**src/rtl/password_pkg.sv**
```systemverilog
// Shared types and default sizing for the password-entry sequencer.
package password_pkg;

  localparam int DEF_DIGITS      = 4;
  localparam int DEF_DIGIT_W     = 4;
  localparam int DEF_MAX_TRIES   = 3;
  localparam int DEF_LOCK_CYCLES = 16;

  typedef enum logic [2:0] {
    ST_IDLE,
    ST_ENTRY,
    ST_CHECK,
    ST_PASS,
    ST_FAIL,
    ST_LOCK
  } pw_state_t;

endpackage

```
**src/rtl/password_sequencer_if.sv**
```systemverilog
// Keypad/password bus and lights-controller drive signals of the sequencer.
interface password_sequencer_if
  import password_pkg::*;
#(
  parameter int DIGITS    = DEF_DIGITS,
  parameter int DIGIT_W   = DEF_DIGIT_W,
  parameter int MAX_TRIES = DEF_MAX_TRIES
);
  localparam int TRIES_W = $clog2(MAX_TRIES + 1);

  logic [DIGIT_W-1:0]        digit;
  logic                      digitValid;
  logic                      clear;
  logic                      pwLoad;
  logic [DIGITS*DIGIT_W-1:0] pwValue;
  logic                      trueOut;
  logic                      falseOut;
  logic                      enableOut;
  logic                      lightsRstN;
  logic                      locked;
  logic [TRIES_W-1:0]        triesLeft;

  modport master (
    output digit, digitValid, clear, pwLoad, pwValue,
    input  trueOut, falseOut, enableOut, lightsRstN, locked, triesLeft
  );

  modport slave (
    input  digit, digitValid, clear, pwLoad, pwValue,
    output trueOut, falseOut, enableOut, lightsRstN, locked, triesLeft
  );

endinterface

```
**src/rtl/password_sequencer_code_capture.sv**
```systemverilog
// Digit shift register and counter; the first digit entered ends up in the MSBs.
module code_capture
  import password_pkg::*;
#(
  parameter int DIGITS  = DEF_DIGITS,
  parameter int DIGIT_W = DEF_DIGIT_W,
  parameter int CNT_W   = $clog2(DIGITS + 1)
) (
  input  logic                      clk,
  input  logic                      rst,
  input  logic                      clr,
  input  logic                      shift,
  input  logic [DIGIT_W-1:0]        digit,
  input  logic [DIGITS*DIGIT_W-1:0] ref_code,
  output logic [CNT_W-1:0]          count,
  output logic                      full,
  output logic                      eq
);
  localparam int CODE_W = DIGITS * DIGIT_W;

  logic [CODE_W-1:0] code;

  always_ff @(posedge clk) begin
    if (rst || clr) begin
      code  <= '0;
      count <= '0;
    end else if (shift) begin
      code  <= (code << DIGIT_W) | CODE_W'(digit);
      count <= count + CNT_W'(1);
    end
  end

  assign full = (count == CNT_W'(DIGITS));
  assign eq   = (code == ref_code);

endmodule

```
**src/rtl/password_sequencer.sv**
```systemverilog
// Password-entry FSM: collects digits, checks the code, counts failures and
// applies a timed lockout while driving the downstream lights controller.
module password_sequencer
  import password_pkg::*;
#(
  parameter int DIGITS      = DEF_DIGITS,
  parameter int DIGIT_W     = DEF_DIGIT_W,
  parameter int MAX_TRIES   = DEF_MAX_TRIES,
  parameter int LOCK_CYCLES = DEF_LOCK_CYCLES
) (
  input logic                 clk,
  input logic                 rst,
  password_sequencer_if.slave bus
);
  localparam int CODE_W  = DIGITS * DIGIT_W;
  localparam int CNT_W   = $clog2(DIGITS + 1);
  localparam int TRIES_W = $clog2(MAX_TRIES + 1);
  localparam int LOCK_W  = (LOCK_CYCLES > 1) ? $clog2(LOCK_CYCLES) : 1;

  pw_state_t          state, next_state;
  logic [CODE_W-1:0]  pw_reg;
  logic [TRIES_W-1:0] tries;
  logic [LOCK_W-1:0]  lock_cnt;

  logic [CNT_W-1:0]   cap_count;
  logic               cap_full, cap_eq, cap_shift, cap_clr;

  logic true_q, false_q, enable_q, lrn_q, locked_q;
  logic true_d, false_d, enable_d, lrn_d, locked_d;

  code_capture #(
    .DIGITS  (DIGITS),
    .DIGIT_W (DIGIT_W),
    .CNT_W   (CNT_W)
  ) u_capture (
    .clk      (clk),
    .rst      (rst),
    .clr      (cap_clr),
    .shift    (cap_shift),
    .digit    (bus.digit),
    .ref_code (pw_reg),
    .count    (cap_count),
    .full     (cap_full),
    .eq       (cap_eq)
  );

  // pwLoad wins over a digit in IDLE; clear wins over a digit in ENTRY.
  assign cap_shift = bus.digitValid &&
                     (((state == ST_IDLE) && !bus.pwLoad) ||
                      ((state == ST_ENTRY) && !bus.clear));
  assign cap_clr   = (next_state == ST_IDLE);

  always_ff @(posedge clk) begin
    if (rst) state <= ST_IDLE;
    else     state <= next_state;
  end

  always_comb begin
    next_state = state;
    case (state)
      ST_IDLE:  if (cap_shift) next_state = (DIGITS == 1) ? ST_CHECK : ST_ENTRY;
      ST_ENTRY: begin
        if (bus.clear)
          next_state = ST_IDLE;
        else if (cap_shift && (cap_count == CNT_W'(DIGITS - 1)))
          next_state = ST_CHECK;
      end
      ST_CHECK: next_state = (cap_full && cap_eq) ? ST_PASS : ST_FAIL;
      ST_PASS:  if (bus.clear) next_state = ST_IDLE;
      ST_FAIL:  next_state = (tries == '0) ? ST_LOCK : ST_IDLE;
      ST_LOCK:  if (lock_cnt == '0) next_state = ST_IDLE;
      default:  next_state = ST_IDLE;
    endcase
  end

  always_ff @(posedge clk) begin
    if (rst) begin
      pw_reg   <= '0;
      tries    <= TRIES_W'(MAX_TRIES);
      lock_cnt <= '0;
    end else begin
      if ((state == ST_IDLE) && bus.pwLoad)
        pw_reg <= bus.pwValue;

      if (state == ST_CHECK) begin
        if (cap_full && cap_eq) tries <= TRIES_W'(MAX_TRIES);
        else if (tries != '0)   tries <= tries - TRIES_W'(1);
      end else if ((state == ST_LOCK) && (lock_cnt == '0)) begin
        tries <= TRIES_W'(MAX_TRIES);
      end

      if ((state == ST_FAIL) && (tries == '0))
        lock_cnt <= LOCK_W'(LOCK_CYCLES - 1);
      else if ((state == ST_LOCK) && (lock_cnt != '0))
        lock_cnt <= lock_cnt - LOCK_W'(1);
    end
  end

  // Lights drive lags the state by one cycle so PASS/FAIL appear two edges
  // after the last digit; clear and the FAIL pulse act on the same edge.
  always_comb begin
    true_d   = (state == ST_PASS) && !bus.clear;
    enable_d = (next_state == ST_ENTRY) || (next_state == ST_CHECK) ||
               (state == ST_CHECK);
    false_d  = !true_d && !enable_d;
    lrn_d    = !((state == ST_FAIL) ||
                 (((state == ST_ENTRY) || (state == ST_PASS)) && bus.clear));
    locked_d = (next_state == ST_LOCK);
  end

  always_ff @(posedge clk) begin
    if (rst) begin
      true_q   <= 1'b0;
      false_q  <= 1'b1;
      enable_q <= 1'b0;
      lrn_q    <= 1'b0;
      locked_q <= 1'b0;
    end else begin
      true_q   <= true_d;
      false_q  <= false_d;
      enable_q <= enable_d;
      lrn_q    <= lrn_d;
      locked_q <= locked_d;
    end
  end

  assign bus.trueOut    = true_q;
  assign bus.falseOut   = false_q;
  assign bus.enableOut  = enable_q;
  assign bus.lightsRstN = lrn_q;
  assign bus.locked     = locked_q;
  assign bus.triesLeft  = tries;

endmodule

```
**src/flat_wrapper.sv**
```systemverilog
// flat-port wrapper written by rule: the top's interface ports become plain ports
module password_sequencer_flat import password_pkg::*;
#(
  parameter int DIGITS      = DEF_DIGITS,
  parameter int DIGIT_W     = DEF_DIGIT_W,
  parameter int MAX_TRIES   = DEF_MAX_TRIES,
  parameter int LOCK_CYCLES = DEF_LOCK_CYCLES
)
  (clk, rst, bus_digit, bus_digitValid, bus_clear, bus_pwLoad, bus_pwValue, bus_trueOut, bus_falseOut, bus_enableOut, bus_lightsRstN, bus_locked, bus_triesLeft);
  password_sequencer_if #(.DIGITS(DIGITS), .DIGIT_W(DIGIT_W), .MAX_TRIES(MAX_TRIES)) bus_i ();
  input logic clk;
  input logic rst;
  input wire logic [$bits(bus_i.digit)-1:0] bus_digit;
  input wire logic [$bits(bus_i.digitValid)-1:0] bus_digitValid;
  input wire logic [$bits(bus_i.clear)-1:0] bus_clear;
  input wire logic [$bits(bus_i.pwLoad)-1:0] bus_pwLoad;
  input wire logic [$bits(bus_i.pwValue)-1:0] bus_pwValue;
  output wire logic [$bits(bus_i.trueOut)-1:0] bus_trueOut;
  output wire logic [$bits(bus_i.falseOut)-1:0] bus_falseOut;
  output wire logic [$bits(bus_i.enableOut)-1:0] bus_enableOut;
  output wire logic [$bits(bus_i.lightsRstN)-1:0] bus_lightsRstN;
  output wire logic [$bits(bus_i.locked)-1:0] bus_locked;
  output wire logic [$bits(bus_i.triesLeft)-1:0] bus_triesLeft;
  assign bus_i.digit = bus_digit;
  assign bus_i.digitValid = bus_digitValid;
  assign bus_i.clear = bus_clear;
  assign bus_i.pwLoad = bus_pwLoad;
  assign bus_i.pwValue = bus_pwValue;
  assign bus_trueOut = bus_i.trueOut;
  assign bus_falseOut = bus_i.falseOut;
  assign bus_enableOut = bus_i.enableOut;
  assign bus_lightsRstN = bus_i.lightsRstN;
  assign bus_locked = bus_i.locked;
  assign bus_triesLeft = bus_i.triesLeft;
  password_sequencer #(.DIGITS(DIGITS), .DIGIT_W(DIGIT_W), .MAX_TRIES(MAX_TRIES), .LOCK_CYCLES(LOCK_CYCLES)) u_core (.clk(clk), .rst(rst), .bus(bus_i));
endmodule
```
**config.mk**
```make
export PLATFORM = ihp-sg13g2
export DESIGN_NAME = password_sequencer_flat
export DESIGN_NICKNAME = d
export VERILOG_FILES = /design/src/rtl/password_pkg.sv /design/src/rtl/password_sequencer_if.sv /design/src/rtl/password_sequencer_code_capture.sv /design/src/rtl/password_sequencer.sv /design/src/flat_wrapper.sv
export SDC_FILE = /design/constraint.sdc
export NUM_CORES = 1
export LEC_CHECK = 0
export BUFFER_PORTS_ARGS = -buffer_cell sg13g2_buf_4
export CAP_MARGIN = 20
export CORE_UTILIZATION = 45
export CTS_BUF_LIST = sg13g2_buf_4
export CTS_CLUSTER_DIAMETER = 60
export CTS_CLUSTER_SIZE = 5
export DETAILED_ROUTE_END_ITERATION = 10
export PLACE_DENSITY = 0.68
export SYNTH_ARGS = -nofsm -noshare
export SYNTH_HDL_FRONTEND = slang
export SYNTH_SLANG_ARGS = --single-unit
```
**constraint.sdc**
```tcl
create_clock -name clk -period 1.1 [get_ports clk]
set_input_delay 0.11 -clock clk [delete_from_list [all_inputs] [get_ports clk]]
set_output_delay 0.11 -clock clk [all_outputs]
set_load 0.05 [all_outputs]
```
Word level (Yosys, flattened, before mapping):

Cells that the tools add are included.

* register bits: 49
* logic and storage cells: 73

* add/subtract/negate cells: 3
* eq/ne operators: 12
* multiplexer cells: 14
* bitwise logic cells: 1
* reduce and logical (&&, ||, !) cells: 32

Operators with widths (count)
* $mux 3: 7
* $pmux 3 s6: 1
* $eq 16x16->1: 1
* $or 16x4->16: 1
* $eq 3x2->1 const B: 4
* $eq 3x3->1 const B: 4
* $logic_and 1x1->1: 12
* $mux 2: 4
* $mux 4: 2
* $eq 3x1->1 const B: 2
* $logic_not 3->1: 2
* $logic_or 1x1->1: 6
* $reduce_bool 2->1: 3
* $logic_not 1->1: 5
* $logic_not 4->1: 1
* $reduce_bool 4->1: 1
* $sub 4x1->4 const B: 1
* $add 3x1->3 const B: 1
* $ne 3x2->1 const B: 1
* $logic_not 2->1: 1
* $reduce_and 2->1: 1
* $sub 2x1->2 const B: 1

Longest topological paths before layout:

Gate-level depths: netlist of run 1.

* word-level depth: 13
* depth in mapped cells: 8
* gate-level depth less buffers: 5

Cells and area by module:

Synthesis of run 1 repeated with hierarchy kept, for this count alone.

* cells, all modules: 266
* area total of the unflattened synthesis: 4454.3 um^2

Modules (own cells, without submodules)
* password_sequencer: instances 1, cells an instance 160, area an instance 2636.2 um^2, seq. area each 1469.7 um^2
* code_capture: instances 1, cells an instance 106, area an instance 1818.0 um^2, seq. area each 930.8 um^2

Worst setup path before layout of run 1:

No wires, ideal clock.

* kind: register to register
* start: register u_core.tries[0] (netlist: u_core.bus.triesLeft[0])
* end: register u_core.u_capture.code[10]
* setup time: 0.123 ns
* arrival time: 0.967 ns
* data required time: 0.977 ns
* path slack: 0.011 ns
* stages on the path, launching flop included: 7
* path through: dfrbpq_1 nor4_2 nor2_2 a21o_1 buf_8 buf_8 a21oi_1

* cells in the longest elaborated chain, start to end: 5

RTL lines
* start: declaration: line password_sequencer.sv:22 `logic [TRIES_W-1:0] tries;`
* start signal: assignment: line password_sequencer.sv:79 `tries <= TRIES_W'(MAX_TRIES);`
* start signal: assignment: line password_sequencer.sv:86 `if (cap_full && cap_eq) tries <= TRIES_W'(MAX_TRIES);`
* start signal: assignment: line password_sequencer.sv:87 `else if (tries != '0) tries <= tries - TRIES_W'(1);`
* $logic_not 2->1: line password_sequencer.sv:70 `ST_FAIL: next_state = (tries == '0) ? ST_LOCK : ST_IDLE;`
* $mux 3: line password_sequencer.sv:70
* $pmux 3 s6: line password_sequencer.sv:60 `case (state)`
* $logic_not 3->1: line password_sequencer.sv:51 `assign cap_clr = (next_state == ST_IDLE);`
* $logic_or 1x1->1: line password_sequencer_code_capture.sv:24 `if (rst || clr) begin`
* end signal: assignment: line password_sequencer_code_capture.sv:28 `code <= (code << DIGIT_W) | CODE_W'(digit);`
* end: declaration: line password_sequencer_code_capture.sv:21 `logic [CODE_W-1:0] code;`

No other way between the ends.
A chain may end at the register's enable or synchronous reset.

Worst setup path after layout of run 1:

* start: register u_core.state[0]
* end: register u_core.state[0]

* cells in the longest elaborated chain, start to end: 8

RTL lines
* start: declaration: line password_sequencer.sv:20 `pw_state_t state, next_state;`
* start signal: assignment: line password_sequencer.sv:55 `else state <= next_state;`
* $eq 3x1->1 / $logic_not 3->1 (equally long branches): line password_sequencer.sv:50, password_sequencer.sv:60, password_sequencer.sv:49
* $logic_and 1x1->1, on equally long branches: line password_sequencer.sv:50, password_sequencer.sv:49
* $logic_or 1x1->1: line password_sequencer.sv:49 `(((state == ST_IDLE) && !bus.pwLoad) ||`
* $logic_and 1x1->1: line password_sequencer.sv:48 `assign cap_shift = bus.digitValid &&`
* $logic_and 1x1->1: line password_sequencer.sv:65 `else if (cap_shift && (cap_count == CNT_W'(DIGITS - 1)))`
* $mux 3: line password_sequencer.sv:65
* $mux 3: line password_sequencer.sv:63 `if (bus.clear)`
* $pmux 3 s6 *: line password_sequencer.sv:60

Mark *: on every way between the ends. The rest lies on a longest branch, timed or not.

==> summary.txt, run 1 <==
Synth
  • Ys flop type: dfrbpq_1
  • Yosys Warn Count: 1
  • Syn_area_per_cell: 16.8 µm²
  • Most common cell in the netlist: nand2_1
  • Netlist cell types: 34
  • Top cells by area, synth: dfrbpq_1 54%, nand2_1 11%, a21oi_1 9.0%, xnor2_1 5.2%, buf_8 2.1%
  • Sequential area share after synthesis: 53.9%
  • Post-synth top area cell: dfrbpq_1
  • Number of synthesized register bits: 49
  • Post-synthesis cell area: 4450 µm²
  • Mapped Cells: 265
  • Top cells by count, synth: 69 x nand2_1, 49 x dfrbpq_1, 44 x a21oi_1, 16 x xnor2_1
  • Post-synth top area share: 53.9%

Floorplanning
  • # rows: 25
  • Initial core utilization: 47.7%
  • Die Y: 134 µm
  • IO Count: 32
  • N_taps: 0
  • Core Footprint: 9340 µm²
  • Die Wd: 134 µm
  • Die area: 18100 µm²

Worst hold path
  • Type of the most critical hold path: primary input to register

Placement
  • Placed cell area: 5390 µm²
  • Count of buffers from port buffering: 31
  • GPL Wtd Cong: 0.472
  • HPWL after DPL: 5.95 mm
  • Pre-CTS setup slack: -0.0228 ns

Clocking
  • TritonCTS clock tree: done
  • Num CTS Buffers: 9
  • Root Buffer Master: buf_4
  • Hold-fix buffers, CTS: 0
  • Clk Latency, worst-skew pair: 0.24 ns
  • CTS sink cnt: 49
  • Clock Path Buffers: 2
  • Clock slew at reported path FFs: 0.05 ns
  • Htree depth: 3

Power
  • P per Cell Area: 608 nW/µm²
  • Comb pwr share: 8.1%
  • Net Sw Frac: 16.3%
  • Peak supply drop: 0.00599 V
  • NetSw: 565 µW
  • Seq pwr share: 71.1%
  • Cell Int Power: 2900 µW
  • Clock share of power: 20.9%
  • Leakage: 0.252 µW

Global routing
  • First-pass GRT wire length: 12.1 mm
  • Grt ovf: 0
  • Largest net degree at the start of global routing: 9
  • Vias in the first global route: 2023
  • Initial antenna violation count: 0
  • Gr usage total: 6.10%

Finish
  • Filler cells: 510
  • Nets: 413
  • Design area: 5700 µm²
  • Syn-to-layout area delta: 28.0%
  • Share of layout cells above drive strength 1: 18.1%
  • Antenna diode count: 0

STA
  • Final Max Slew Viols: 0
  • Final setup margin: 0.0382 ns
  • Final Critical Period: 1.06 ns
  • Max-fanout violation count: 0
  • Final setup violation count: 0
  • Final hold viol count: 0
  • Fin crit share: 96.5%
  • Clock Skews: 0.00619 ns
  • RSZ-0062 raised after global routing: yes
  • Tightest Pin Transition: 0.244 ns
  • FMAX: 942 MHz
  • Relative slew slack: 90.3%

Setup path
  • Crit path max fanout: 7
  • WS Path Type: register to register
  • Crit path capture type: register
  • Critical Path AT: 1.18 ns
  • Worst Path Required: 1.22 ns
  • Startpoint Class: register

Detailed routing
  • Vias/cell: 5.12
  • Drt total wl: 7.61 mm
  • Detail Route Antenna Nets: 0
  • Routed length per instance: 19.4 µm
  • Vias: 2011
  • Drt first-iter violations: 119
  • Drt drc: 0
  • DRT Pass-1 Iters: 4

Run status
  • Status: finished clean

Job
  • Total of max-cap violations: 0
[worst paths after layout]
path | start | endpoint | slack, ns | cells past startpoint
worst min-delay path | rst | u_core.pw_reg[11] | 0.03 | 2
worst max register to register | u_core.state[0] | u_core.state[0] | 0.04 | 5
worst min register to register | u_core.pw_reg[8] | u_core.pw_reg[8] | 0.31 | 2
worst max-delay path | u_core.state[0] | u_core.state[0] | 0.04 | 5
[repair_timing]
action	CTS	global route
pin swaps	0	8
resized for setup	2	13
endpoints found under the setup margin	17	26
setup buffers	0	11
[worst max-delay path, cell delays in order, from the launching register on]
cell and delay (ns):
dfrbpq_2 0.22, nand2_1 0.07, and4_1 0.19, nand4_1 0.17
a221oi_1 0.21, a21oi_1 0.09
[per-layer routing]
layer   global-route usage [%]  wire length, µm  vias up
Metal5                       0                0        -
Metal4                       0               68        0
Metal3                    9.18             3140       16
Metal2                    16.0             4410      862
Metal1                       -                -     1133
[placed cells by master, fill, tap and decap left out, drive strengths merged]
cell,count
a21o,2
a21oi,45
a221oi,2
a22oi,1
and2,1
and3,1
and4,1
buf,87
dfrbpq,49
inv,12
nand2,69
nand2b,6
nand3,4
nand3b,6
nand4,5
nor2,10
nor2b,1
nor3,8
nor4,3
o21ai,8
or2,3
or3,1
or4,1
tiehi,49
xnor2,16
xor2,2
[final cells by class]
cell class              instances  area [µm²]  area share (%)
clock inverters                 7        38.1           0.668
tie cells                      49         356            6.24
inverters                       5        27.2           0.477
flip-flops and latches         49        2410            42.2
repair buffers                 78         873            15.3
clock buffers                   9         131            2.29
multi-input cells             196        1870            32.8
[logic make-up after synthesis]
family	after synthesis	share of synthesized area, %
other	1	0.163
AND/OR/NAND/NOR	120	23.1
XOR/XNOR	18	5.87
AO/OA/AOI/OAI	58	12.4
buffers and inverters	19	4.56
flip-flops	49	53.9
[per-stage QoR]
step / total power, µW / utilization, % / hold WS (ns) / setup TNS (ns) / std cells
after floorplan: 2650 / - / 0.211 / 0 / 313
after global placement: 2750 / 57.6 / 0.277 / 0 / 366
after detailed placement: 2760 / 57.6 / 0.275 / -0.106 / 366
after CTS: 3480 / 59.5 / 0.0160 / 0 / 382
after global routing: 3610 / 61.0 / 0.00137 / -0.0587 / 393
final: 3470 / 61.0 / 0.0308 / 0 / 393
[power groups by stage]
| stage | sequential [µW] | combinational, µW | clock, µW |
|---|---|---|---|
| 2_1_floorplan | 2500 | 148 | 0 |
| 4_1_cts | 2460 | 262 | 758 |
| 6_report | 2460 | 279 | 724 |
| 3_5_place_dp | 2500 | 260 | 0 |
| 3_3_place_gp | 2500 | 258 | 0 |
| 5_1_grt | 2460 | 306 | 837 |
Power figures use the tool's default switching activity.
==> run 2, diff against run 1 <==
Settings changed: ABC_AREA set to 1, CORE_UTILIZATION 45 to 53, PLACE_DENSITY 0.68 to not set, PLACE_DENSITY_LB_ADDON set to 0.1.
==> run 2 against run 1 <==
The run now ends with negative setup slack unresolved. Routed wire length grew 16%. First-iteration DRC count shrank 18%. Non-clock buffer count is 61 higher. Final cell count up 24%. Clock-buffer cell count unchanged. Clock skew is 0.0012 ns lower. Worst setup slack got worse by 0.18 ns. Sequential share of layout area shrank 4.5 points. Worst hold slack improved by 0.037 ns.
==> summary.txt, run 2 <==
Finish
  • Share of layout cells above drive strength 1: 23.6%
  • Commonest non-fill, non-tap cell in the layout: buf_1
  • Antenna diode count: 0
  • Filler cells: 402
  • Register cell area after layout: 2420 µm²
  • Most frequent cells in the layout: 95 x buf_1, 49 x tiehi, 42 x inv_1, 42 x buf_4, 39 x dfrbpq_1
  • Nets: 507
  • Area of the multi-input gates: 1940 µm²
  • Syn-to-layout area delta: 41.1%

Detailed routing
  • Drt first-iter violations: 97
  • Vias: 2368
  • Routed length per instance: 18.1 µm
  • Drt drc: 0
  • Drt total wl: 8.83 mm
  • DRT Pass-1 Iters: 4
  • Vias/cell: 4.86
  • Detail Route Antenna Nets: 0

Synth
  • Sequential area share after synthesis: 52.8%
  • Netlist cell types: 26
  • Post-synth top area share: 52.8%
  • Top cells by area, synth: dfrbpq_1 53%, a21oi_1 8.0%, nand2_1 5.1%, nor2_1 5.0%, nor3_2 4.7%
  • Post-synthesis cell area: 4540 µm²
  • Yosys Warn Count: 1
  • Post-synth top area cell: dfrbpq_1
  • Number of synthesized register bits: 49
  • Ys flop type: dfrbpq_1
  • Most common cell in the netlist: dfrbpq_1
  • Top cells by count, synth: 49 x dfrbpq_1, 40 x a21oi_1, 38 x inv_1, 32 x nand2_1, 31 x nor2_1
  • Mapped Cells: 295
  • Syn_area_per_cell: 15.4 µm²

Clocking
  • TritonCTS clock tree: done
  • CTS sink cnt: 49
  • Clock Path Buffers: 2
  • Htree depth: 3
  • Hold-fix buffers, CTS: 0
  • Clk Latency, worst-skew pair: 0.23 ns
  • Root Buffer Master: buf_4
  • Num CTS Buffers: 9
  • Clock slew at reported path FFs: 0.05 ns

Global routing
  • First-pass GRT wire length: 14.6 mm
  • Initial antenna violation count: 0
  • Largest net degree at the start of global routing: 9
  • Vias in the first global route: 2407
  • Grt ovf: 0
  • Gr usage total: 7.98%

STA
  • Final Max Slew Viols: 0
  • Clock Skews: 0.00503 ns
  • Max-fanout violation count: 0
  • Setup TNS Final: -2.43 ns
  • Fin Hold WS: 0.0676 ns
  • Final hold viol count: 0
  • FMAX: 808 MHz
  • Fin crit share: 113%
  • Final setup violation count: 22
  • RSZ-0062 raised after global routing: yes
  • Final Critical Period: 1.24 ns
  • Final setup margin: -0.138 ns
  • Tightest Pin Transition: 0.191 ns
  • Relative slew slack: 92.4%

Setup path
  • Crit path capture type: register
  • Startpoint Class: register
  • Critical Path AT: 1.35 ns
  • WS Path Type: register to register
  • Crit path max fanout: 6
  • Worst Path Required: 1.21 ns

Placement
  • Pre-CTS setup slack: -0.153 ns
  • GPL Wtd Cong: 0.479
  • HPWL after DPL: 6.80 mm
  • Count of buffers from port buffering: 31

Floorplanning
  • Initial core utilization: 54.3%
  • Core Footprint: 8360 µm²
  • N_taps: 0
  • Die Wd: 128 µm
  • IO Count: 32
  • Die Y: 128 µm
  • # rows: 24
  • Die area: 16300 µm²

Power
  • Peak supply drop: 0.00491 V
  • P per Cell Area: 558 nW/µm²
  • Leakage: 0.156 µW

Run status
  • Status: complete, but fails checks
  • Failing checks: negative setup slack

Worst hold path
  • Type of the most critical hold path: primary input to register

Job
  • Total of max-cap violations: 0
[run 2: cell count changes after synthesis, moves of 11 or more]
cell | previous run | this run
xnor2_1 | 16 | 5
nand2_1 | 69 | 32
nor3_2 | 1 | 13
nor2_1 | 8 | 31
o21ai_1 | 8 | 22
inv_1 | 5 | 38
[run 2: critical path, cell delays in order (launching register included)]
cell      delay, ns
dfrbpq_2       0.23
inv_4          0.04
nor2_2         0.06
nand3_1        0.11
nand2_2        0.07
nand3_1        0.11
a21oi_2        0.10
nand3_1        0.10
nor2_2         0.12
buf_4          0.15
nor3_1         0.04
[run 2: metrics by stage]
step,cells,util (%),area [µm²],total power [µW]
after global placement,458,71.4,5970,2840
after CTS,483,75.4,6310,3570
after detailed placement,458,71.4,5970,2840
final,487,76.7,6410,3570
after global routing,487,76.7,6410,3700
after floorplan,343,-,4900,2690
[run 2: metal layers]
metal   track usage, %  routed length [µm]  part of all wire (%)  vias to the layer above
Metal1               -                   -                     -                     1333
Metal2            21.0                5000                    57                     1001
Metal3            12.0                3710                    42                       34
Metal4               0                 113                   1.3                        0
Metal5               0                   0                     0                        -
[run 2: cell type report]
class	instances	share of cell area, %
clock inverters	7	0.594
repair buffers	139	20.2
flip-flops and latches	49	37.7
inverters	40	3.59
tie cells	49	5.55
multi-input cells	194	30.3
clock buffers	9	2.04
[run 2: repair_timing]
item	in CTS	in global routing
setup buffers	10	10
endpoints found under the setup margin	26	29
gates resized for setup	22	23
pin swaps	13	14
[run 2: power by group]
part / internal (µW) / total [µW] / switching (µW)
sequential: 2460 / 2480 / 24.7
combinational: 163 / 367 / 204
clock: 321 / 722 / 401
[run 2: path summary, 6_finish.rpt]
path,start,endpoint,slack (ns),depth (start not counted)
max,u_core.state[0],u_core.u_capture.code[3],-0.14,10
min,bus_digit[2],u_core.u_capture.code[2],0.07,3
max reg2reg,u_core.state[0],u_core.u_capture.code[3],-0.14,10
min reg2reg,u_core.lock_cnt[3],u_core.lock_cnt[3],0.31,2
[run 2: cells by family (layout without fill, tap and decap cells)]
kind of cell,Yosys count,count (layout),synth area share [%]
AND/OR/NAND/NOR,123,123,24.7
AO/OA/AOI/OAI,63,63,12.7
buffers and inverters,51,195,7.07
flip-flops,49,49,52.8
XOR/XNOR,8,8,2.56
other,1,49,0.160
==> run 3, diff against run 2 <==
Settings changed: CORE_MARGIN set to 20, SKIP_LAST_GASP set to 1.
==> run 3 against run 2 <==
The run still ends with negative setup slack unresolved. Final cell count down 2.1%. Largest power group unchanged. Routed wire length increased by 1.1%. Global-route usage decreased by 0.72 points. Critical path depth unchanged. Worst setup slack got worse by 0.059 ns. First-iteration DRC count up 18%. Largest cell class unchanged. Power up 0.24%. Worst hold slack worse by 0.028 ns. Clock-buffer cell count unchanged. Cell area decreased by 0.62%. Non-clock buffer count decreased by 10.
==> summary.txt, run 3 (synthesis results as in run 2) <==
Run status
  • Status: complete, but fails checks
  • Failing checks: negative setup slack

Power
  • Leakage: 0.139 µW
  • Cell Int Power: 2950 µW
  • Peak supply drop: 0.00388 V
  • Clock share of power: 20.4%
  • Pwr Total: 3580 µW
  • NetSw: 638 µW
  • Comb pwr share: 10.4%
  • Seq pwr share: 69.2%
  • Net Sw Frac: 17.8%
  • P per Cell Area: 562 nW/µm²

STA
  • Final hold viol count: 0
  • Max-fanout violation count: 0
  • Final setup violation count: 26
  • RSZ-0062 raised after global routing: yes
  • Fin crit share: 118%
  • Tightest Pin Transition: 0.264 ns
  • Final Max Slew Viols: 0
  • Clock Skews: 0.00450 ns
  • Final setup margin: -0.196 ns
  • Relative slew slack: 89.5%
  • Final Critical Period: 1.30 ns
  • FMAX: 771 MHz
  • Fin Hold WS: 0.0397 ns
  • Setup TNS Final: -3.86 ns

Finish
  • Design area: 6370 µm²
  • Most frequent cells in the layout: 84 x buf_1, 49 x tiehi, 43 x inv_1
  • Finished Layout Cells: 477
  • Syn-to-layout area delta: 40.2%
  • Nets: 497
  • Filler cells: 349
  • Antenna diode count: 0
  • Commonest non-fill, non-tap cell in the layout: buf_1
  • Share of layout cells above drive strength 1: 24.3%
  • Register cell area after layout: 2420 µm²
  • Area of the multi-input gates: 1950 µm²

Clocking
  • Clock slew at reported path FFs: 0.05 ns
  • TritonCTS clock tree: done
  • Clk Latency, worst-skew pair: 0.23 ns
  • Htree depth: 3
  • Num CTS Buffers: 9
  • CTS sink cnt: 49
  • Hold-fix buffers, CTS: 0
  • Clock Path Buffers: 2
  • Root Buffer Master: buf_4

Worst hold path
  • Worst Hold End: u_core.lock_cnt[2]
  • Hold path start: rst
  • Type of the most critical hold path: primary input to register
  • Worst Hold Path Cells: 2

Detailed routing
  • Routed length per instance: 18.7 µm
  • Drt total wl: 8.93 mm
  • WL Metal2: 4.78 mm
  • Metal3 WL: 3.85 mm
  • DRT Pass-1 Iters: 7
  • Drt drc: 0
  • Vias: 2350
  • Vias/cell: 4.93
  • Detail Route Antenna Nets: 0
  • Metal4 WL: 239 µm
  • Drt first-iter violations: 114

Global routing
  • Gr usage total: 7.26%
  • Initial antenna violation count: 0
  • Largest net degree at the start of global routing: 9
  • First-pass GRT wire length: 14.3 mm
  • Vias in the first global route: 2417
  • Grt ovf: 0

Setup path
  • Register-to-Register Path Depth: 10
  • R2R Setup Slk: -0.20 ns
  • RR Endpoint: u_core.u_capture.count[1]
  • Crit path capture type: register
  • FF-to-FF Start: u_core.state[0]
  • WS Path Type: register to register
  • Critical Path AT: 1.41 ns
  • Worst Path Required: 1.21 ns
  • Startpoint Class: register
  • Crit path max fanout: 4

Floorplanning
  • Die Y: 133 µm
  • N_taps: 0
  • # rows: 23
  • IO Count: 32
  • Die Wd: 133 µm
  • Initial core utilization: 56.7%
  • Core Footprint: 8010 µm²
  • Die area: 17600 µm²

Placement
  • GPL Wtd Cong: 0.496
  • HPWL after DPL: 6.75 mm
  • Post-Place Cells: 448
  • Placed cell area: 5890 µm²
  • Count of buffers from port buffering: 31

Job
  • Total of max-cap violations: 0
==> run 3: cell types whose count changed in the layout (fill, tap and decap cells not counted), sizes merged <==
cell / delta
buf: -10
==> run 3: how the worst max path moves through the flow <==
stage / from / end / slack (ns) / depth (start not counted)
2_1_floorplan: u_core.state[0] / u_core.u_capture.code[10] / -0.08 / 10
4_1_cts: u_core.state[0] / u_core.u_capture.count[1] / -0.14 / 10
3_5_place_dp: u_core.u_capture.code[6] / u_core.u_capture.code[1] / -0.14 / 12
6_report: u_core.state[0] / u_core.u_capture.count[1] / -0.20 / 10
5_1_grt: u_core.state[0] / u_core.u_capture.code[4] / -0.27 / 11
3_3_place_gp: u_core.u_capture.code[6] / u_core.u_capture.code[3] / -0.09 / 12
==> run 3: what timing repair did <==
item                       CTS  global route
pin swaps                   12            11
setup endpoints to repair   26            44
resized for setup           29            16
setup buffers                7             8
==> run 3: critical path: stages (launching register included) <==
cell and delay [ns]:
dfrbpq_2 0.22, inv_4 0.03, nor2_2 0.05, nand3_1 0.10, nand2_2 0.06, nand3_1 0.14, a21oi_2 0.11, nand3_1 0.10
nor2_2 0.18, buf_2 0.15, nor3_2 0.04
==> run 3: metal layers <==
layer	vias up	track usage [%]	share of wire, %
Metal3	34	11.3	43
Metal4	6	0	2.7
Metal1	1307	-	-
Metal2	1003	18.6	54
Metal5	-	0	0.65
==> run 3: cell type report <==
| class | count | share of cell area (%) |
|---|---|---|
| Sequential cell | 49 | 38.0 |
| Multi-Input combinational cell | 194 | 30.7 |
| Timing Repair Buffer | 129 | 19.5 |
| Tie cell | 49 | 5.58 |
| Inverter | 40 | 3.59 |
| Clock buffer | 9 | 2.05 |
| Clock inverter | 7 | 0.598 |
==> run 3: power by group through the flow <==
| stage | Sequential [µW] | Combinational, µW | Clock (µW) |
|---|---|---|---|
| after floorplan | 2520 | 172 | 0 |
| after global placement | 2510 | 321 | 0 |
| after detailed placement | 2510 | 329 | 0 |
| after CTS | 2480 | 359 | 746 |
| after global routing | 2480 | 410 | 806 |
| final | 2480 | 373 | 729 |
==> run 3: per-stage QoR <==
step | util, % | setup WS, ns
after detailed placement | 73.5 | -0.140
final | 79.5 | -0.196
after floorplan | - | -0.0840
after global routing | 79.5 | -0.269
after CTS | 78.0 | -0.140
after global placement | 73.5 | -0.0915
